Note: the PDK is modified. The flow below ran on ASAP7 with modified .lib files, in which the cells' delays, pin capacitances and power were randomly rescaled. The results are therefore not those of the original ASAP7. The other PDK files (.lef, .gds, wire RC) are unchanged.

$ cat src/rtl/zled_pkg.sv
// Shared definitions for the LED driver: command mode codes, channel FSM
// state encodings and a helper giving the steady LED level of a state.
package zled_pkg;

    localparam logic [1:0] MODE_OFF   = 2'd0;
    localparam logic [1:0] MODE_ON    = 2'd1;
    localparam logic [1:0] MODE_BLINK = 2'd2;
    localparam logic [1:0] MODE_FLASH = 2'd3;

    typedef enum logic [1:0] {
        S_OFF   = 2'd0,
        S_ON    = 2'd1,
        S_BLINK = 2'd2,
        S_FLASH = 2'd3
    } state_t;

    // LED level on entry to a state (BLINK always starts lit).
    function automatic logic led_on_entry(state_t s);
        return (s != S_OFF);
    endfunction

endpackage

$ cat src/rtl/zled_if.sv
// Command handshake bundle between fabric logic (master) and the LED driver (slave).
//   iCmdValid : command strobe
//   iCmdCh    : target channel
//   iCmdMode  : 0=OFF 1=ON 2=BLINK 3=FLASH
//   oCmdReady : driver accepts commands when high
interface zled_if;
    logic       iCmdValid;
    logic [1:0] iCmdCh;
    logic [1:0] iCmdMode;
    logic       oCmdReady;

    modport master (output iCmdValid, iCmdCh, iCmdMode, input oCmdReady);
    modport slave  (input iCmdValid, iCmdCh, iCmdMode, output oCmdReady);
endinterface

$ cat src/rtl/zled_channel.sv
// One LED channel: mode FSM, millisecond counter and saved mode for FLASH restore.
//   iClk, iRst : clock, async active-high reset
//   iTick      : 1-cycle millisecond tick from the shared prescaler
//   iCmdStb    : command addressed to this channel was accepted this cycle
//   iCmdMode   : commanded mode
//   oLed       : registered LED drive, 1=lit
//   oFlashDone : registered 1-cycle pulse when a FLASH expires
module zled_channel
    import zled_pkg::*;
#(
    parameter int unsigned BLINK_MS = 250,
    parameter int unsigned FLASH_MS = 100
) (
    input  logic       iClk,
    input  logic       iRst,
    input  logic       iTick,
    input  logic       iCmdStb,
    input  logic [1:0] iCmdMode,
    output logic       oLed,
    output logic       oFlashDone
);

    localparam int unsigned MS_MAX = (BLINK_MS > FLASH_MS) ? BLINK_MS : FLASH_MS;
    localparam int unsigned CNT_W  = $clog2(MS_MAX + 1);
    localparam logic [CNT_W-1:0] BLINK_LAST = CNT_W'(BLINK_MS - 1);
    localparam logic [CNT_W-1:0] FLASH_LAST = CNT_W'(FLASH_MS - 1);

    state_t           r_state;
    state_t           r_saved;
    logic [CNT_W-1:0] r_cnt;
    logic             r_led;
    logic             r_done;

    assign oLed       = r_led;
    assign oFlashDone = r_done;

    // A command always takes priority over tick-driven timing in the same cycle.
    always_ff @(posedge iClk or posedge iRst) begin
        if (iRst) begin
            r_state <= S_OFF;
            r_saved <= S_OFF;
            r_cnt   <= '0;
            r_led   <= 1'b0;
            r_done  <= 1'b0;
        end else begin
            r_done <= 1'b0;
            if (iCmdStb) begin
                r_cnt <= '0;
                case (iCmdMode)
                    MODE_OFF: begin
                        r_state <= S_OFF;
                        r_led   <= 1'b0;
                    end
                    MODE_ON: begin
                        r_state <= S_ON;
                        r_led   <= 1'b1;
                    end
                    MODE_BLINK: begin
                        r_state <= S_BLINK;
                        r_led   <= 1'b1;
                    end
                    default: begin
                        // Re-flashing keeps the mode saved by the first FLASH.
                        if (r_state != S_FLASH) begin
                            r_saved <= r_state;
                        end
                        r_state <= S_FLASH;
                        r_led   <= 1'b1;
                    end
                endcase
            end else if (iTick) begin
                case (r_state)
                    S_BLINK: begin
                        if (r_cnt == BLINK_LAST) begin
                            r_led <= ~r_led;
                            r_cnt <= '0;
                        end else begin
                            r_cnt <= r_cnt + CNT_W'(1);
                        end
                    end
                    S_FLASH: begin
                        if (r_cnt == FLASH_LAST) begin
                            r_state <= r_saved;
                            r_led   <= led_on_entry(r_saved);
                            r_cnt   <= '0;
                            r_done  <= 1'b1;
                        end else begin
                            r_cnt <= r_cnt + CNT_W'(1);
                        end
                    end
                    default: ;
                endcase
            end
        end
    end

endmodule

$ cat src/rtl/zled_driver.sv
// NUM_CH indicator LED driver: shared millisecond prescaler, command decode
// and one zled_channel per LED.
//   iClk, iRst : clock, async active-high reset
//   cmd        : command handshake (zled_if slave)
//   oLed       : registered LED drive, 1=lit
//   oFlashDone : per-channel 1-cycle pulse on FLASH expiry
module zled_driver
    import zled_pkg::*;
#(
    parameter int unsigned NUM_CH   = 4,
    parameter int unsigned TICK_DIV = 50000,
    parameter int unsigned BLINK_MS = 250,
    parameter int unsigned FLASH_MS = 100
) (
    input  logic              iClk,
    input  logic              iRst,
    zled_if.slave             cmd,
    output logic [NUM_CH-1:0] oLed,
    output logic [NUM_CH-1:0] oFlashDone
);

    localparam int unsigned PRE_W = $clog2(TICK_DIV);

    logic [PRE_W-1:0]  r_pre;
    logic              r_ready;
    logic              w_tick;
    logic              w_accept;
    logic [NUM_CH-1:0] w_stb;

    assign w_tick        = (r_pre == PRE_W'(TICK_DIV - 1));
    assign w_accept      = cmd.iCmdValid & r_ready;
    assign cmd.oCmdReady = r_ready;

    // Free-running prescaler; only reset clears it.
    always_ff @(posedge iClk or posedge iRst) begin
        if (iRst) begin
            r_pre <= '0;
        end else begin
            r_pre <= w_tick ? '0 : r_pre + PRE_W'(1);
        end
    end

    // Ready rises on the first clock after reset release.
    always_ff @(posedge iClk or posedge iRst) begin
        if (iRst) begin
            r_ready <= 1'b0;
        end else begin
            r_ready <= 1'b1;
        end
    end

    // Channel numbers at or above NUM_CH match no strobe and are dropped.
    for (genvar g = 0; g < NUM_CH; g++) begin : g_ch
        assign w_stb[g] = w_accept & (cmd.iCmdCh == 2'(g));

        zled_channel #(
            .BLINK_MS (BLINK_MS),
            .FLASH_MS (FLASH_MS)
        ) u_ch (
            .iClk       (iClk),
            .iRst       (iRst),
            .iTick      (w_tick),
            .iCmdStb    (w_stb[g]),
            .iCmdMode   (cmd.iCmdMode),
            .oLed       (oLed[g]),
            .oFlashDone (oFlashDone[g])
        );
    end

endmodule
$ cat src/flat_wrapper.sv
// flat-port wrapper written by rule: the top's interface ports become plain ports
module zled_driver_flat import zled_pkg::*;
#(
    parameter int unsigned NUM_CH   = 4,
    parameter int unsigned TICK_DIV = 50000,
    parameter int unsigned BLINK_MS = 250,
    parameter int unsigned FLASH_MS = 100
)
  (iClk, iRst, oLed, oFlashDone, cmd_iCmdValid, cmd_iCmdCh, cmd_iCmdMode, cmd_oCmdReady);
  zled_if cmd_i ();
  input  logic iClk;
  input  logic iRst;
  output logic [NUM_CH-1:0] oLed;
  output logic [NUM_CH-1:0] oFlashDone;
  input wire logic [$bits(cmd_i.iCmdValid)-1:0] cmd_iCmdValid;
  input wire logic [$bits(cmd_i.iCmdCh)-1:0] cmd_iCmdCh;
  input wire logic [$bits(cmd_i.iCmdMode)-1:0] cmd_iCmdMode;
  output wire logic [$bits(cmd_i.oCmdReady)-1:0] cmd_oCmdReady;
  assign cmd_i.iCmdValid = cmd_iCmdValid;
  assign cmd_i.iCmdCh = cmd_iCmdCh;
  assign cmd_i.iCmdMode = cmd_iCmdMode;
  assign cmd_oCmdReady = cmd_i.oCmdReady;
  zled_driver #(.NUM_CH(NUM_CH), .TICK_DIV(TICK_DIV), .BLINK_MS(BLINK_MS), .FLASH_MS(FLASH_MS)) u_core (.iClk(iClk), .iRst(iRst), .cmd(cmd_i), .oLed(oLed), .oFlashDone(oFlashDone));
endmodule
$ cat config.mk
export PLATFORM = asap7
export DESIGN_NAME = zled_driver_flat
export DESIGN_NICKNAME = d
export VERILOG_FILES = /design/src/rtl/zled_pkg.sv /design/src/rtl/zled_if.sv /design/src/rtl/zled_channel.sv /design/src/rtl/zled_driver.sv /design/src/flat_wrapper.sv
export SDC_FILE = /design/constraint.sdc
export NUM_CORES = 1
export LEC_CHECK = 0
export ABC_CLOCK_PERIOD_IN_PS = 400
export BC_NLDM_LIB_FILES = /design/modified/asap7sc7p5t_AO_RVT_FF_nldm_211120.lib /design/modified/asap7sc7p5t_INVBUF_RVT_FF_nldm_220122.lib /design/modified/asap7sc7p5t_OA_RVT_FF_nldm_211120.lib /design/modified/asap7sc7p5t_SIMPLE_RVT_FF_nldm_211120.lib /design/modified/asap7sc7p5t_SEQ_RVT_FF_nldm_220123.lib
export BUFFER_PORTS_ARGS = -buffer_cell BUFx4_ASAP7_75t_R
export CORE_MARGIN = 0.5
export CORE_UTILIZATION = 30
export CORNER = BC
export CTS_CLUSTER_DIAMETER = 8
export DETAILED_ROUTE_END_ITERATION = 10
export PLACE_DENSITY = 0.52
export SLEW_MARGIN = 25
export SYNTH_ARGS = -nofsm -noshare
export SYNTH_HDL_FRONTEND = slang
export SYNTH_SLANG_ARGS = --single-unit
$ cat constraint.sdc
# times in ps, capacitances in fF
create_clock -name iClk -period 400 [get_ports iClk]
set_clock_uncertainty 10 [all_clocks]
set_input_delay 20 -clock iClk [delete_from_list [all_inputs] [get_ports iClk]]
set_output_delay 20 -clock iClk [all_outputs]
set_load 2 [all_outputs]
$ cat asap7_excerpts/config.mk
# Some lines of asap7/config.mk
# The design's config.mk overrides what is set with ?=.
export DONT_USE_CELLS          = *x1p*_ASAP7* *xp*_ASAP7*
export DONT_USE_CELLS          += SDF* ICG*
export MIN_ROUTING_LAYER       ?= M2
export MIN_CLK_ROUTING_LAYER   ?= M4
export MAX_ROUTING_LAYER       ?= M7
$ cat asap7_excerpts/tech.lef
# Some lines of asap7/lef/asap7_tech_1x_201209.lef
LAYER M1
  TYPE ROUTING ;
  DIRECTION VERTICAL ;
  PITCH 0.036 ;
  WIDTH 0.018 ;
END M1
LAYER M2
  TYPE ROUTING ;
  DIRECTION HORIZONTAL ;
  WIDTH 0.018 ;
  PITCH 0.045 0.036 ;
END M2
LAYER M3
  TYPE ROUTING ;
  DIRECTION VERTICAL ;
  PITCH 0.036 ;
  WIDTH 0.018 ;
END M3
LAYER M4
  TYPE ROUTING ;
  DIRECTION HORIZONTAL ;
  PITCH 0.048 ;
  WIDTH 0.024 ;
END M4
LAYER M5
  TYPE ROUTING ;
  DIRECTION VERTICAL ;
  PITCH 0.048 ;
  WIDTH 0.024 ;
END M5
LAYER M6
  TYPE ROUTING ;
  DIRECTION HORIZONTAL ;
  PITCH 0.064 ;
  WIDTH 0.032 ;
END M6
LAYER M7
  TYPE ROUTING ;
  DIRECTION VERTICAL ;
  PITCH 0.064 ;
  WIDTH 0.032 ;
  TYPE ROUTING ;
  DIRECTION VERTICAL ;
END M7
# Some lines of asap7/lef/asap7sc7p5t_28_R_1x_220121a.lef
SITE asap7sc7p5t
  CLASS CORE ;
  SIZE 0.054 BY 0.270 ;
END asap7sc7p5t
$ cat asap7_excerpts/setRC.tcl
# Some lines of asap7/setRC.tcl
# kohm/um and fF/um, for estimates until the routed wires are extracted.
set_layer_rc -layer M2 -resistance 4.62311E-02 -capacitance 1.84542E-01
set_layer_rc -layer M3 -resistance 3.63251E-02 -capacitance 1.53955E-01
set_layer_rc -layer M4 -resistance 2.03083E-02 -capacitance 1.89434E-01
set_layer_rc -layer M5 -resistance 1.93005E-02 -capacitance 1.71593E-01
set_layer_rc -layer M6 -resistance 1.18619E-02 -capacitance 1.76146E-01
set_layer_rc -layer M7 -resistance 1.25311E-02 -capacitance 1.47030E-01
set_wire_rc -signal -resistance 3.23151E-02 -capacitance 1.73323E-01
set_wire_rc -clock -resistance 5.13971E-02 -capacitance 1.44549E-01
$ cat asap7_excerpts/modified/cells.lib
/* Modified .lib (not the original ASAP7 values) */
/* An excerpt, not the whole library; the values are the modified ones that the flow read. It holds,
   for a selection of cell families, the type with the most instances after synthesis (run 1). It
   also covers part of the worst setup path after synthesis (run 1). Delay tables are given for some
   arcs of that path, cut to the rows and columns near its slews and loads. Further tables are
   examples, with their first few index points only. All files have the units and conditions of the
   first. Other cells, attributes and tables are omitted. */
/* /design/modified/asap7sc7p5t_AO_RVT_FF_nldm_211120.lib (modified) */
library (asap7sc7p5t_AO_RVT_FF_nldm_211120) {
  delay_model : table_lookup;
  capacitive_load_unit (1,ff);
  leakage_power_unit : "1pW";
  time_unit : "1ps";
  voltage_unit : "1V";
  nom_voltage : 0.77;
  lu_table_template (delay_template_7x7_x1) {
    variable_1 : input_net_transition;
    variable_2 : total_output_net_capacitance;
  }
  cell (AO21x1_ASAP7_75t_R) {
    area : 0.08748;
    leakage_power () {
      value : 104.979;
    }
    pin (Y) {
      direction : output;
      function : "(A1 * A2) + (B)";
      timing () {
        related_pin : "A1";
        timing_sense : positive_unate;
        timing_type : combinational;
        cell_rise (delay_template_7x7_x1) {
          index_1 ("5, 10");
          index_2 ("0.72, 1.44, 2.88");
          values ( \
            "19.0735, 22.5922, 28.8946", \
            "20.4316, 23.956, 30.2501" \
          );
        }
      }
    }
    pin (A1) {
      direction : input;
      capacitance : 0.830811;
    }
    pin (A2) {
      direction : input;
      capacitance : 0.849792;
    }
    pin (B) {
      direction : input;
      capacitance : 0.85018;
    }
  }
}
/* /design/modified/asap7sc7p5t_INVBUF_RVT_FF_nldm_220122.lib (modified) */
library (asap7sc7p5t_INVBUF_RVT_FF_nldm_211120) {
  lu_table_template (delay_template_7x7_x1) {
    variable_1 : input_net_transition;
    variable_2 : total_output_net_capacitance;
  }
  power_lut_template (power_template_7x7_x1) {
    variable_1 : input_transition_time;
    variable_2 : total_output_net_capacitance;
  }
  cell (BUFx2_ASAP7_75t_R) {
    area : 0.0729;
    leakage_power () {
      value : 198.311;
    }
    pin (Y) {
      direction : output;
      function : "A";
      timing () {
        related_pin : "A";
        timing_sense : positive_unate;
        timing_type : combinational;
        cell_rise (delay_template_7x7_x1) {
          index_1 ("5, 10");
          index_2 ("1.44, 2.88, 5.76");
          values ( \
            "19.3778, 22.8702, 29.0628", \
            "21.7063, 25.1897, 31.3861" \
          );
        }
      }
    }
    pin (A) {
      direction : input;
      capacitance : 0.571272;
    }
  }
  cell (INVx1_ASAP7_75t_R) {
    area : 0.04374;
    leakage_power () {
      value : 46.9673;
    }
    pin (Y) {
      direction : output;
      function : "!A";
      timing () {
        related_pin : "A";
        timing_sense : negative_unate;
        timing_type : combinational;
        cell_rise (delay_template_7x7_x1) {
          index_1 ("5, 10, 20");
          index_2 ("0.72, 1.44");
          values ( \
            "4.63325, 6.39499", \
            "5.95176, 7.89517", \
            "7.81771, 10.3991" \
          );
        }
      }
      internal_power () {
        related_pin : "A";
        rise_power (power_template_7x7_x1) {
          index_1 ("5, 10");
          index_2 ("0.72, 1.44");
          values ( \
            "0.156114, 0.160783", \
            "0.150311, 0.153121" \
          );
        }
      }
    }
    pin (A) {
      direction : input;
      capacitance : 0.895668;
    }
  }
}
/* /design/modified/asap7sc7p5t_OA_RVT_FF_nldm_211120.lib (modified) */
library (asap7sc7p5t_OA_RVT_FF_nldm_211120) {
  lu_table_template (delay_template_7x7_x1) {
    variable_1 : input_net_transition;
    variable_2 : total_output_net_capacitance;
  }
  power_lut_template (power_template_7x7_x1) {
    variable_1 : input_transition_time;
    variable_2 : total_output_net_capacitance;
  }
  cell (OA21x2_ASAP7_75t_R) {
    area : 0.10206;
    leakage_power () {
      value : 152.727;
    }
    pin (Y) {
      direction : output;
      function : "(A1 * B) + (A2 * B)";
      timing () {
        related_pin : "A1";
        timing_sense : positive_unate;
        timing_type : combinational;
        cell_rise (delay_template_7x7_x1) {
          index_1 ("5, 10, 20");
          index_2 ("1.44, 2.88, 5.76");
          values ( \
            "14.0443, 16.3166, 20.209", \
            "15.3566, 17.6295, 21.5188", \
            "17.8726, 20.1221, 24.0035" \
          );
        }
      }
      internal_power () {
        related_pin : "B";
        when : "(!A1 * A2)";
        rise_power (power_template_7x7_x1) {
          index_1 ("5, 10, 20");
          index_2 ("1.44, 2.88");
          values ( \
            "0.291852, 0.305358", \
            "0.283921, 0.296531", \
            "0.277529, 0.286552" \
          );
        }
      }
    }
    pin (A1) {
      direction : input;
      capacitance : 0.649275;
    }
    pin (A2) {
      direction : input;
      capacitance : 0.680915;
    }
    pin (B) {
      direction : input;
      capacitance : 0.668137;
    }
  }
}
/* /design/modified/asap7sc7p5t_SIMPLE_RVT_FF_nldm_211120.lib (modified) */
library (asap7sc7p5t_SIMPLE_RVT_FF_nldm_250407) {
  lu_table_template (delay_template_7x7) {
    variable_1 : input_net_transition;
    variable_2 : total_output_net_capacitance;
  }
  cell (AND2x2_ASAP7_75t_R) {
    area : 0.08748;
    pin (Y) {
      direction : output;
      function : "(A * B)";
      timing () {
        related_pin : "B";
        timing_sense : positive_unate;
        timing_type : combinational;
        cell_rise (delay_template_7x7) {
          index_1 ("10, 20, 40");
          index_2 ("1.44, 2.88, 5.76");
          values ( \
            "14.0865, 16.287, 20.0987", \
            "16.4331, 18.6324, 22.4622", \
            "19.536, 21.7797, 25.654" \
          );
        }
      }
    }
    pin (A) {
      direction : input;
      capacitance : 0.593803;
    }
    pin (B) {
      direction : input;
      capacitance : 0.605862;
    }
  }
  cell (AND3x1_ASAP7_75t_R) {
    area : 0.08748;
    cell_leakage_power : 120.582;
    leakage_power () {
      value : 120.582;
    }
    pin (Y) {
      direction : output;
      function : "(A * B * C)";
    }
    pin (A) {
      direction : input;
      capacitance : 0.685988;
    }
    pin (B) {
      direction : input;
      capacitance : 0.643069;
    }
    pin (C) {
      direction : input;
      capacitance : 0.677688;
    }
  }
  cell (NAND2x1_ASAP7_75t_R) {
    area : 0.08748;
    cell_leakage_power : 110.264;
    leakage_power () {
      value : 110.264;
    }
    pin (Y) {
      direction : output;
      function : "(!A) + (!B)";
      timing () {
        related_pin : "A";
        timing_sense : negative_unate;
        timing_type : combinational;
        cell_rise (delay_template_7x7) {
          index_1 ("5, 10");
          index_2 ("0.72, 1.44");
          values ( \
            "10.0039, 12.5868", \
            "12.1182, 14.7166" \
          );
        }
      }
    }
    pin (A) {
      direction : input;
      capacitance : 1.24083;
    }
    pin (B) {
      direction : input;
      capacitance : 1.24263;
    }
  }
  cell (NOR2x1_ASAP7_75t_R) {
    area : 0.08748;
    cell_leakage_power : 51.8364;
    leakage_power () {
      value : 51.8364;
    }
    pin (Y) {
      direction : output;
      function : "(!A * !B)";
      timing () {
        related_pin : "A";
        timing_sense : negative_unate;
        timing_type : combinational;
        cell_rise (delay_template_7x7) {
          index_1 ("5, 10");
          index_2 ("0.72, 1.44, 2.88");
          values ( \
            "5.76612, 7.3715, 10.5114", \
            "6.80184, 8.45846, 11.6141" \
          );
        }
      }
    }
    pin (A) {
      direction : input;
      capacitance : 1.27464;
    }
    pin (B) {
      direction : input;
      capacitance : 1.2919;
    }
  }
  cell (OR3x1_ASAP7_75t_R) {
    area : 0.08748;
    cell_leakage_power : 84.4558;
    leakage_power () {
      value : 84.4558;
    }
    pin (Y) {
      direction : output;
      function : "(A) + (B) + (C)";
    }
    pin (A) {
      direction : input;
      capacitance : 0.895562;
    }
    pin (B) {
      direction : input;
      capacitance : 0.840066;
    }
    pin (C) {
      direction : input;
      capacitance : 0.885387;
    }
  }
  cell (OR5x1_ASAP7_75t_R) {
    area : 0.11664;
    pin (Y) {
      direction : output;
      function : "(A) + (B) + (C) + (D) + (E)";
      timing () {
        related_pin : "E";
        timing_sense : positive_unate;
        timing_type : combinational;
        cell_fall (delay_template_7x7) {
          index_1 ("10, 20, 40");
          index_2 ("2.88, 5.76");
          values ( \
            "34.1658, 41.3012", \
            "35.3836, 42.5083", \
            "37.3977, 44.549" \
          );
        }
      }
    }
    pin (A) {
      direction : input;
      capacitance : 0.777256;
    }
    pin (B) {
      direction : input;
      capacitance : 0.715795;
    }
    pin (C) {
      direction : input;
      capacitance : 0.713049;
    }
    pin (D) {
      direction : input;
      capacitance : 0.713606;
    }
    pin (E) {
      direction : input;
      capacitance : 0.769459;
    }
  }
  cell (OR5x2_ASAP7_75t_R) {
    area : 0.13122;
    pin (Y) {
      direction : output;
      function : "(A) + (B) + (C) + (D) + (E)";
      timing () {
        related_pin : "C";
        timing_sense : positive_unate;
        timing_type : combinational;
        cell_fall (delay_template_7x7) {
          index_1 ("20, 40");
          index_2 ("2.88, 5.76, 11.52");
          values ( \
            "36.3786, 41.1876, 48.9329", \
            "39.3215, 44.1281, 51.8956" \
          );
        }
      }
    }
    pin (A) {
      direction : input;
      capacitance : 0.77715;
    }
    pin (B) {
      direction : input;
      capacitance : 0.715884;
    }
    pin (C) {
      direction : input;
      capacitance : 0.713159;
    }
    pin (D) {
      direction : input;
      capacitance : 0.712989;
    }
    pin (E) {
      direction : input;
      capacitance : 0.770492;
    }
  }
  cell (TIEHIx1_ASAP7_75t_R) {
    area : 0.04374;
    cell_leakage_power : 1.52213;
    leakage_power () {
      value : 1.52213;
    }
    pin (H) {
      direction : output;
      function : "1";
    }
  }
  cell (XNOR2x2_ASAP7_75t_R) {
    area : 0.16038;
    cell_leakage_power : 304.099;
    leakage_power () {
      value : 304.099;
    }
    pin (Y) {
      direction : output;
      function : "(A * B) + (!A * !B)";
    }
    pin (A) {
      direction : input;
      capacitance : 1.46102;
    }
    pin (B) {
      direction : input;
      capacitance : 1.36936;
    }
  }
  cell (XOR2x2_ASAP7_75t_R) {
    area : 0.16038;
    pin (Y) {
      direction : output;
      function : "(A * !B) + (!A * B)";
      timing () {
        related_pin : "B";
        timing_sense : non_unate;
        timing_type : combinational;
        cell_rise (delay_template_7x7) {
          index_1 ("5, 10, 20");
          index_2 ("1.44, 2.88");
          values ( \
            "36.1096, 40.0892", \
            "38.596, 42.5871", \
            "43.0955, 47.0831" \
          );
        }
      }
    }
    pin (A) {
      direction : input;
      capacitance : 1.34437;
    }
    pin (B) {
      direction : input;
      capacitance : 1.46035;
    }
  }
}
/* /design/modified/asap7sc7p5t_SEQ_RVT_FF_nldm_220123.lib (modified) */
library (asap7sc7p5t_SEQ_RVT_FF_nldm_220123) {
  lu_table_template (delay_template_7x7) {
    variable_1 : input_net_transition;
    variable_2 : total_output_net_capacitance;
  }
  power_lut_template (passive_power_template_7x1) {
    variable_1 : input_transition_time;
  }
  cell (DFFASRHQNx1_ASAP7_75t_R) {
    area : 0.37908;
    leakage_power () {
      value : 240.245;
    }
    pin (QN) {
      direction : output;
      function : "IQN";
      timing () {
        related_pin : "CLK";
        timing_sense : non_unate;
        timing_type : rising_edge;
        cell_fall (delay_template_7x7) {
          index_1 ("5, 10");
          index_2 ("5.76, 11.52");
          values ( \
            "53.0065, 67.6102", \
            "54.4494, 69.0525" \
          );
        }
      }
    }
    pin (CLK) {
      direction : input;
      capacitance : 0.618877;
      internal_power () {
        when : "(!D * !RESETN * !SETN * !QN)";
        rise_power (passive_power_template_7x1) {
          index_1 ("5, 10, 20");
          values ( \
            "0.518475, 0.510973, 0.503707" \
          );
        }
      }
    }
    pin (D) {
      direction : input;
      capacitance : 0.766818;
    }
    pin (RESETN) {
      direction : input;
      capacitance : 0.987578;
    }
    pin (SETN) {
      direction : input;
      capacitance : 1.43229;
    }
    ff (IQN,IQNN) {
      clear : "!SETN";
      clocked_on : "CLK";
      next_state : "!D";
      preset : "!RESETN";
    }
  }
}
(results with the modified .lib)
**Word level (Yosys, flattened, before mapping)**

Cells that the tools add are included.

- ROM bits: 0
- Latch bits: 0
- Input port bits: 7
- Memories kept: 0
- Output and inout bits: 9
- Bits in writable memories: 0
- Word-level logic and storage cells: 185
- Register bits after elaboration: 73

- Bitwise logic cells: 10
- Add/subtract/negate cells: 5
- Multiply operators: 0
- Magnitude comparators: 0
- Reduce and logical (&&, ||, !) cells: 39
- Equal/unequal tests: 34
- Shifts and indexed selects: 0
- Multiplexer cells: 75
- Divide/modulo/power cells: 0

Operators with widths:

| kind | count |
|---|---|
| $mux W8 | 16 |
| $pmux W8 S2 | 4 |
| $mux W1 | 33 |
| $add A8 B1 Y8 const B | 4 |
| $eq A8 B7 Y1 const B | 4 |
| $eq A8 B8 Y1 const B | 4 |
| $mux W2 | 16 |
| $reduce_bool A2 Y1 | 16 |
| $ne A3 B3 Y1 const B | 8 |
| $reduce_and A3 Y1 | 8 |
| $eq A2 B2 Y1 const B | 11 |
| $add A16 B1 Y16 const B | 1 |
| $eq A16 B16 Y1 const B | 1 |
| $mux W16 | 1 |
| $reduce_and A4 Y1 | 4 |
| $reduce_bool A3 Y1 | 4 |
| $ne A2 B2 Y1 const B | 4 |
| $pmux W1 S2 | 4 |
| $reduce_and A2 Y1 | 4 |
| $pmux W2 S3 | 1 |
| $and A1 B1 Y1 | 5 |
| $not A1 Y1 | 5 |
| $eq A2 B1 Y1 const B | 2 |
| $logic_not A2 Y1 | 2 |
| $reduce_or A3 Y1 | 1 |

**Logic depth before layout (Yosys ltp)**

Gate-level depths: netlist (run 1).

- Depth in word-level cells: 5
- Gate-level depth with buffers: 8

**Cells and area by module**

Synthesis (run 1) repeated with hierarchy kept, for this count alone.

- Cell total of the unflattened synthesis: 480
- Area, all modules: 67.447 um^2

Modules (own cells, without submodules):

| module | area each (um^2) | cells an instance | times used |
|---|---|---|---|
| zled_channel | 13.764 | 100 | 4 |
| zled_driver | 12.393 | 80 | 1 |

**Least setup slack after synthesis (run 1)**

OpenSTA, ideal clock, no wires.

- Kind: register to register
- From: reg u_core.r_pre[0]
- To: reg u_core.r_pre[15]
- Setup slack: 137.3 ps
- Stages on the path, launching flop included: 7
- Data arrival time: 238.9 ps
- Period minus slack after synthesis: 262.7 ps
- Required time: 376.2 ps
- Path through: DFFASRHQNx1 > OR5x2 > OR5x1 > OR4x1 > OR3x1 > XOR2x2 > AND2x2

- Word-level cells in the longest chain between the ends: 2
- Elaborated cells on any way between the ends: 3
- Those cells by class: add/sub (1); eq/ne (1); mux (1)

RTL lines:

| item | line | text |
|---|---|---|
| from (decl) | zled_driver.sv:24 | `logic [PRE_W-1:0] r_pre;` |
| from (signal assigned) | zled_driver.sv:39 | `r_pre <= w_tick ? '0 : r_pre + PRE_W'(1);` |
| $add A16 B1 Y16 or $eq A16 B16 Y1 (tied branches) | zled_driver.sv:39, zled_driver.sv:30 |  |
| $mux W16 (*) | zled_driver.sv:39 |  |

Mark *: on every way between the ends. The rest lies on a longest branch, timed or not.
A chain may end at the register's enable or synchronous reset.

**Worst setup path in the final report (run 1)**

- From: reg u_core.r_pre[0]
- To: reg u_core.g_ch[2].u_ch.r_cnt[6]

- Word-level cells in the longest chain between the ends: 3

RTL lines:

| item | line | text |
|---|---|---|
| $eq A16 B16 Y1 | zled_driver.sv:30 | `assign w_tick = (r_pre == PRE_W'(TICK_DIV - 1));` |
| $reduce_bool A2 Y1 (no line) | -- |  |
| $reduce_and A2 Y1 (no line) | -- |  |
| to (signal assigned) | zled_channel.sv:78 | `r_cnt <= r_cnt + CNT_W'(1);` |
| to (signal assigned) | zled_channel.sv:88 | `r_cnt <= r_cnt + CNT_W'(1);` |
| to (decl) | zled_channel.sv:30 | `logic [CNT_W-1:0] r_cnt;` |

Every way passes these cells.

**Cells and area after synthesis (run 1), for the excerpt's cell types**

Instances and area:

| library cell | count | total area (um^2) |
|---|---|---|
| DFFASRHQNx1 | 73 | 27.673 |
| INVx1 | 59 | 2.581 |
| OA21x2 | 29 | 2.960 |
| OR3x1 | 28 | 2.449 |
| NAND2x1 | 24 | 2.100 |
| AND3x1 | 22 | 1.925 |
| BUFx2 | 22 | 1.604 |
| AO21x1 | 20 | 1.750 |
| AND2x2 | 19 | 1.662 |
| NOR2x1 | 19 | 1.662 |
| OR5x1 | 8 | 0.933 |
| XNOR2x2 | 6 | 0.962 |
| XOR2x2 | 6 | 0.962 |
| OR5x2 | 1 | 0.131 |
| TIEHIx1 | 1 | 0.044 |
| types not in the excerpt (25) | 126 | 15.338 |
| total | 463 | 64.735 |

**Worst setup path after synthesis (run 1), arc by arc**

OpenSTA, ideal clock, no wires.

- Kind: register to register
- Clock arrival at the launching flip-flop: 0.0 ps

Arcs:

| library cell | pins | edge in and out | slew at the input (ps) | load (fF) | arc delay (ps) |
|---|---|---|---|---|---|
| DFFASRHQNx1 | CLK -> QN | rise -> fall | 0.0 | 5.84 | 51.8 |
| OR5x2 | C -> Y | fall -> fall | 38.4 | 4.66 | 42.1 |
| OR5x1 | E -> Y | fall -> fall | 19.2 | 4.96 | 40.4 |
| OR4x1 | D -> Y | fall -> fall | 27.5 | 3.26 | 31.4 |
| OR3x1 | C -> Y | fall -> fall | 19.2 | 2.12 | 22.5 |
| XOR2x2 | B -> Y | fall -> rise | 13.2 | 0.60 | 37.7 |
| AND2x2 | B -> Y | rise -> rise | 10.3 | 0.77 | 13.1 |

- Data arrival time: 238.9 ps
- Required time: 376.2 ps
- Setup slack: 137.3 ps

(results with the modified .lib)
==> results.cfg, run 1 <==
[power_and_ir_drop]
finalPower_mw = 0.768
power_density_nw_per_um2 = 10500
power.leakage_nw = 53.4
vdd_drop_max_v = 0.00197

[synth]
yosys.area.top_type_share = 0.427
yosysWarnings = 1
avgSynthCellArea_um2 = 0.140
yosys.area.top_type = DFFASRHQNx1
ys_ff_latch = 73
yosysUniqueCellTypes = 40
synthCells = 463
ys_seq_area_frac = 0.427
synth_ff_type = DFFASRHQNx1
syn_area_um2 = 64.7
synthTopCellsByCount = 73 x DFFASRHQNx1, 59 x INVx1, 29 x OA21x2, 28 x OR3x1, 24 x NAND2x1
async_flop_share = 1.00
synth_most_common_cell = DFFASRHQNx1
synth_area_leaders = DFFASRHQNx1 43%, OA21x2 4.6%, INVx1 4.0%, OR3x1 3.8%, NAND2x1 3.2%

[final_layout]
fin_cells = 665
antennaDiodeCount = 0
drive_gt1_frac = 0.259
area_delta_synth_final_pct = 13.4
fin_nets = 559

[global_routing]
grt_usage = 0.0634
gr-total-overflow = 0
grt_pass1_wl_mm = 2.04
grt_max_degree = 47
grt_pass1_vias = 4217

[critical_path]
crit_fanout = 6
critical_path_class = reg2reg
critical_path.max_stage_delay_ps = 60
critPathLaunchType = flop
crit_arrival_ps = 334
end_kind = flop
reg2reg_slack_ps = 118
slowest_stage = DFFASRHQNx1
critPathRequiredTime_ps = 453
path_cells = OR4x1 -> OR4x1 -> OR5x1 -> OR5x1 -> AOI21x1 -> AO21x2

[clock_tree]
root_buffer = BUFx4
clk_pin_slew_ps = 29
cts_resized = 0
cts_setup_buffers = 0
cts_tree = done
clk_path_buf_depth = 2
clock_sinks = 73
ctsHtreeMaxLevel = 3
cts_hold_buf = 13
clk_latency_ps = 75
cts_made_buffers = 9

[route]
routed_wl_mm = 1.22
wl_m2_um = 494
dr.max_layer_used = M5
drc = 0
wl_per_cell_um = 1.83
drt-initial-drc-count = 110
wl_m4_um = 66
firstDrtPassIters = 4
num_vias = 4509
routed_via_density = 6.78
wl_m3_um = 629
postRouteAntennaNets = 0

[die]
io_pins = 16
die_h_um = 15.7
fp.dieW_um = 15.7
start_util = 0.303
die-area_um2 = 246
fp-row-count = 54
core_um2 = 213

[sta]
hold_viol = 0
timing.fmax_ghz = 3.55
setup_viol = 0
slew_viol_final = 0
timing_worst_slew_pin_value_ps = 176
relSlewSlack = 0.450
min_period_ps = 282
tns_ps = 0
grt_setup_unrepaired = no
fin_crit_sh = 0.704

[placed_design]
placed_cells = 636
hpwl_um = 881
portBuffers = 15
place.gp.congestion = 0.546

[outcome]
status = complete, no violations

[min_path]
hp-class = in2reg

[job]
maxCapViolCount = 0
-- kinds of logic (layout without fill, tap and decap cells) --
family	after synthesis	after routing	synth area share
simple gates	175	175	0.259
compound gates	118	118	0.214
buf+inv	84	105	0.0696
flops	73	73	0.427
xor+xnor	12	12	0.0297
other cells	1	74	0.000676
-- registers in the layout (all words and copies together) (netlist names) --
register                     flops
u_core.g_ch.u_ch.oFlashDone      4
u_core.g_ch.u_ch.r_saved         8
u_core.g_ch.u_ch.r_cnt          32
u_core.cmd.oCmdReady             1
u_core.g_ch.u_ch.r_state         8
u_core.g_ch.u_ch.oLed            4
u_core.r_pre                    16
-- worst paths after layout --
check                                                   from                           end  cells past startpoint
worst max-delay path                         u_core.r_pre[0]  u_core.g_ch[2].u_ch.r_cnt[6]                      6
min in group asynchronous                               iRst  u_core.g_ch[3].u_ch.r_cnt[4]                      4
worst min register to register  u_core.g_ch[0].u_ch.r_cnt[1]  u_core.g_ch[0].u_ch.r_cnt[1]                      1
worst max register to register               u_core.r_pre[0]  u_core.g_ch[2].u_ch.r_cnt[6]                      6
max in group asynchronous                               iRst  u_core.g_ch[2].u_ch.r_cnt[1]                      5
worst min-delay path                           cmd_iCmdCh[1]      u_core.g_ch[2].u_ch.oLed                      4
-- critical path: cells and delay by family (launching register included) --
| kind | cells | cell delay, ps |
|---|---|---|
| AOI/OAI and AO/OA | 2 | 52 |
| DFF | 1 | 60 |
| and+or+nand+nor | 4 | 144 |
-- stage by stage --
stage	utilization	setup WS (ps)	hold WS, ps	instance area, µm²
2_1_floorplan	-	137	14.0	67.9
6_report	0.344	118	6.55	73.4
4_1_cts	0.344	119	3.67	73.4
3_3_place_gp	0.332	129	31.8	70.9
5_1_grt	0.344	112	2.36	73.4
3_5_place_dp	0.332	124	31.8	70.9
-- placed cells by master, fill, tap and decap left out, drive strengths merged --
cell type  netlist  routed
AND2            20      20
AND3            22      22
AND4            13      13
AND5             4       4
AO21            24      24
AO211            1       1
AO22             1       1
AO31             1       1
AO32             7       7
AOI21           14      14
AOI211           2       2
AOI221           1       1
BUF             25      43
DFFASRHQN       73      73
INV             59      62
NAND2           25      25
NAND3            2       2
NOR2            19      19
NOR3             3       3
OA21            29      29
OA211            6       6
OA31             3       3
OAI21           16      16
OAI22           13      13
OR2             15      15
OR3             29      29
OR4             14      14
OR5              9       9
TIEHI            1      74
XNOR2            6       6
XOR2             6       6
-- report_power, final --
group / internal, mW / total, mW / switching (mW)
Clock: 0.127 / 0.238 / 0.110
Sequential: 0.359 / 0.399 / 0.0402
Combinational: 0.0642 / 0.131 / 0.0669
Total: 0.550 / 0.768 / 0.217
-- routing by layer --
| metal | global-route usage | up-vias |
|---|---|---|
| M7 | 0 | - |
| M6 | 0 | 0 |
| M5 | 0.0201 | 0 |
| M4 | 0.0104 | 19 |
| M3 | 0.131 | 168 |
| M2 | 0.147 | 2602 |
| M1 | - | 1720 |
-- final cells by class --
class	instances	area (µm²)
inverter	59	2.60
fill	1026	140
clock inverter	3	0.190
tie	74	3.24
multi-input combinational	305	32.5
tap	108	3.15
clock buffer	13	1.37
timing repair buffer	30	2.65
sequential	73	27.7
Note: power is estimated with default switching activity, not from simulation.
==> run 2: changes to the inputs <==
--- a/config.mk
+++ b/config.mk
@@ -5,7 +5,7 @@
 export SDC_FILE = /design/constraint.sdc
 export NUM_CORES = 1
 export LEC_CHECK = 0
-export ABC_CLOCK_PERIOD_IN_PS = 400
+export ABC_CLOCK_PERIOD_IN_PS = 273
 export BC_NLDM_LIB_FILES = /design/modified/asap7sc7p5t_AO_RVT_FF_nldm_211120.lib /design/modified/asap7sc7p5t_INVBUF_RVT_FF_nldm_220122.lib /design/modified/asap7sc7p5t_OA_RVT_FF_nldm_211120.lib /design/modified/asap7sc7p5t_SIMPLE_RVT_FF_nldm_211120.lib /design/modified/asap7sc7p5t_SEQ_RVT_FF_nldm_220123.lib
 export BUFFER_PORTS_ARGS = -buffer_cell BUFx4_ASAP7_75t_R
 export CORE_MARGIN = 0.5
==> constraint.sdc (replaced) <==
# times in ps, capacitances in fF
create_clock -name iClk -period 273 [get_ports iClk]
set_clock_uncertainty 10 [all_clocks]
set_input_delay 13.65 -clock iClk [delete_from_list [all_inputs] [get_ports iClk]]
set_output_delay 13.65 -clock iClk [all_outputs]
set_load 2 [all_outputs]
(results with the modified .lib)
==> run 2 against run 1 <==
  * Flip-flop and latch count unchanged
  * Via count up 1.6%
  * Register-to-register slack worse by 110 ps
  * Clock power up 53%
  * Power up 50%
  * Design area up 2.2%
==> results.cfg, run 2 (synthesis gave the netlist of run 1 again) <==
[outcome]
status = complete, no violations

[placed_design]
portBuffers = 15
place.gp.congestion = 0.554
hpwl_um = 902
placed_cells = 650

[critical_path]
critPathLaunchType = flop
critPathRequiredTime_ps = 327
crit_fanout = 6
worstReg2RegStart = u_core.r_pre[3]
slowest_stage = DFFASRHQNx1
critical_path.max_stage_delay_ps = 52
end_kind = flop
path_cells = OR4x1 -> OR4x1 -> OR5x1 -> OR5x2 -> AOI21x1 -> AO21x2
reg2reg_depth = 6
critical_path_class = reg2reg
startpoint = u_core.r_pre[3]
crit_path_frequent_cell = OR4x1
crit_arrival_ps = 317

[power_and_ir_drop]
seqPwrFrac = 0.501
pwr-share-comb = 0.182
finalPower_mw = 1.15
power.leakage_nw = 58.0
power.switching_mw = 0.333
pwr-share-clk = 0.317
power_switching_share = 0.289
intPower_mw = 0.820
vdd_drop_max_v = 0.00388
power_density_nw_per_um2 = 15400

[final_layout]
fin_cells = 681
drive_gt1_frac = 0.281
seqCellArea_um2 = 27.7
top_register = u_core.g_ch.u_ch.r_cnt
area_delta_synth_final_pct = 15.8
antennaDiodeCount = 0
reg_top3 = u_core.g_ch.u_ch.r_cnt (32), u_core.r_pre (16)
final_common_cell = TIEHIx1
final_cell_mix = 74 x TIEHIx1, 73 x DFFASRHQNx1, 58 x INVx1
multi_input_area_um2 = 32.5
fin_nets = 575
nFillCells = 1010
largest_reg_flops = 32

[die]
die-area_um2 = 246
core_um2 = 213
fp-row-count = 54
fp.dieW_um = 15.7
start_util = 0.303
die_h_um = 15.7
io_pins = 16

[sta]
tns_ps = 0
relSlewSlack = 0.613
timing_worst_slew_pin_value_ps = 124
grt_setup_unrepaired = no
fin_hold_ws_ps = 6.53
slew_viol_final = 0
fin_crit_sh = 0.965
setup_viol = 0
min_period_ps = 263
timing.fmax_ghz = 3.80
hold_viol = 0

[clock_tree]
cts_tree = done
cts_setup_buffers = 0
clock_sinks = 73
root_buffer = BUFx4
cts_made_buffers = 9
clk_path_buf_depth = 2
clk_latency_ps = 76
ctsHtreeMaxLevel = 3
clk_pin_slew_ps = 30

[global_routing]
grt_pass1_wl_mm = 2.05
grt_max_degree = 32
grt_pass1_vias = 4142
grt_usage = 0.0642
gr-total-overflow = 0

[route]
drt-initial-drc-count = 96
routed_wl_mm = 1.25
routed_via_density = 6.73
postRouteAntennaNets = 0
num_vias = 4583
drc = 0
wl_per_cell_um = 1.83
firstDrtPassIters = 4

[min_path]
hp-class = in2reg
holdPathStages = 4
hp-start = cmd_iCmdMode[1]

[job]
maxCapViolCount = 0
==> run 2: changes by cell type in the layout (fill, tap and decap cells not counted), sizes merged <==
| cell | change |
|---|---|
| BUF | +15 |
| INV | +1 |
==> run 2: timing repair <==
item / CTS / global route
resized for setup: 0 / 1
endpoints found under the setup margin: 0 / 2
endpoints found under the hold margin: 49 / 1
hold buffers: 14 / 1
==> run 2: critical path, delay by kind of cell, from the launching register on <==
family / cells / cell delay (ps)
compound gates: 2 / 47
flops: 1 / 52
simple gates: 4 / 139
==> run 2: area by class of cell <==
cell class	instances	area share
multi-input combinational	305	0.434
sequential	73	0.369
clock buffer	12	0.0181
inverter	59	0.0346
clock inverter	4	0.00408
tap	108	0.0420
tie	74	0.0432
timing repair buffer	46	0.0552
==> run 2: metrics by stage <==
| stage | util | setup slack [ps] | instance area (µm²) |
|---|---|---|---|
| 3_5_place_dp | 0.338 | 10.3 | 72.2 |
| 4_1_cts | 0.351 | 4.89 | 74.9 |
| 2_1_floorplan | - | 10.3 | 67.9 |
| 3_3_place_gp | 0.338 | 14.3 | 72.2 |
| 6_report | 0.351 | 9.52 | 75.0 |
| 5_1_grt | 0.351 | 3.94 | 75.0 |
==> run 2: worst paths after layout <==
path	endpoint	slack, ps
worst min-delay path	u_core.g_ch[0].u_ch.r_state[1]	7
worst max-delay path	u_core.g_ch[2].u_ch.r_cnt[6]	10
worst min register to register	u_core.g_ch[0].u_ch.r_cnt[1]	33
min in group asynchronous	u_core.g_ch[3].u_ch.r_cnt[4]	20
worst max register to register	u_core.g_ch[2].u_ch.r_cnt[6]	10
max in group asynchronous	u_core.r_pre[7]	138
==> run 2: layer usage <==
layer | global-route usage | vias up | wire length [µm] | share of wire
M7 | 0 | - | 0 | 0
M6 | 0 | 0 | 0 | 0
M5 | 0.0166 | 0 | 20 | 0.016
M4 | 0.0141 | 21 | 58 | 0.046
M3 | 0.125 | 162 | 622 | 0.50
M2 | 0.158 | 2648 | 547 | 0.44
M1 | - | 1752 | - | -
==> run 2: power groups by stage <==
stage	Sequential, mW	Combinational [mW]	Clock, mW
after floorplan	0.581	0.182	0
after global routing	0.581	0.219	0.387
final	0.578	0.210	0.365
after CTS	0.578	0.210	0.374
after global placement	0.593	0.200	0
after detailed placement	0.592	0.201	0
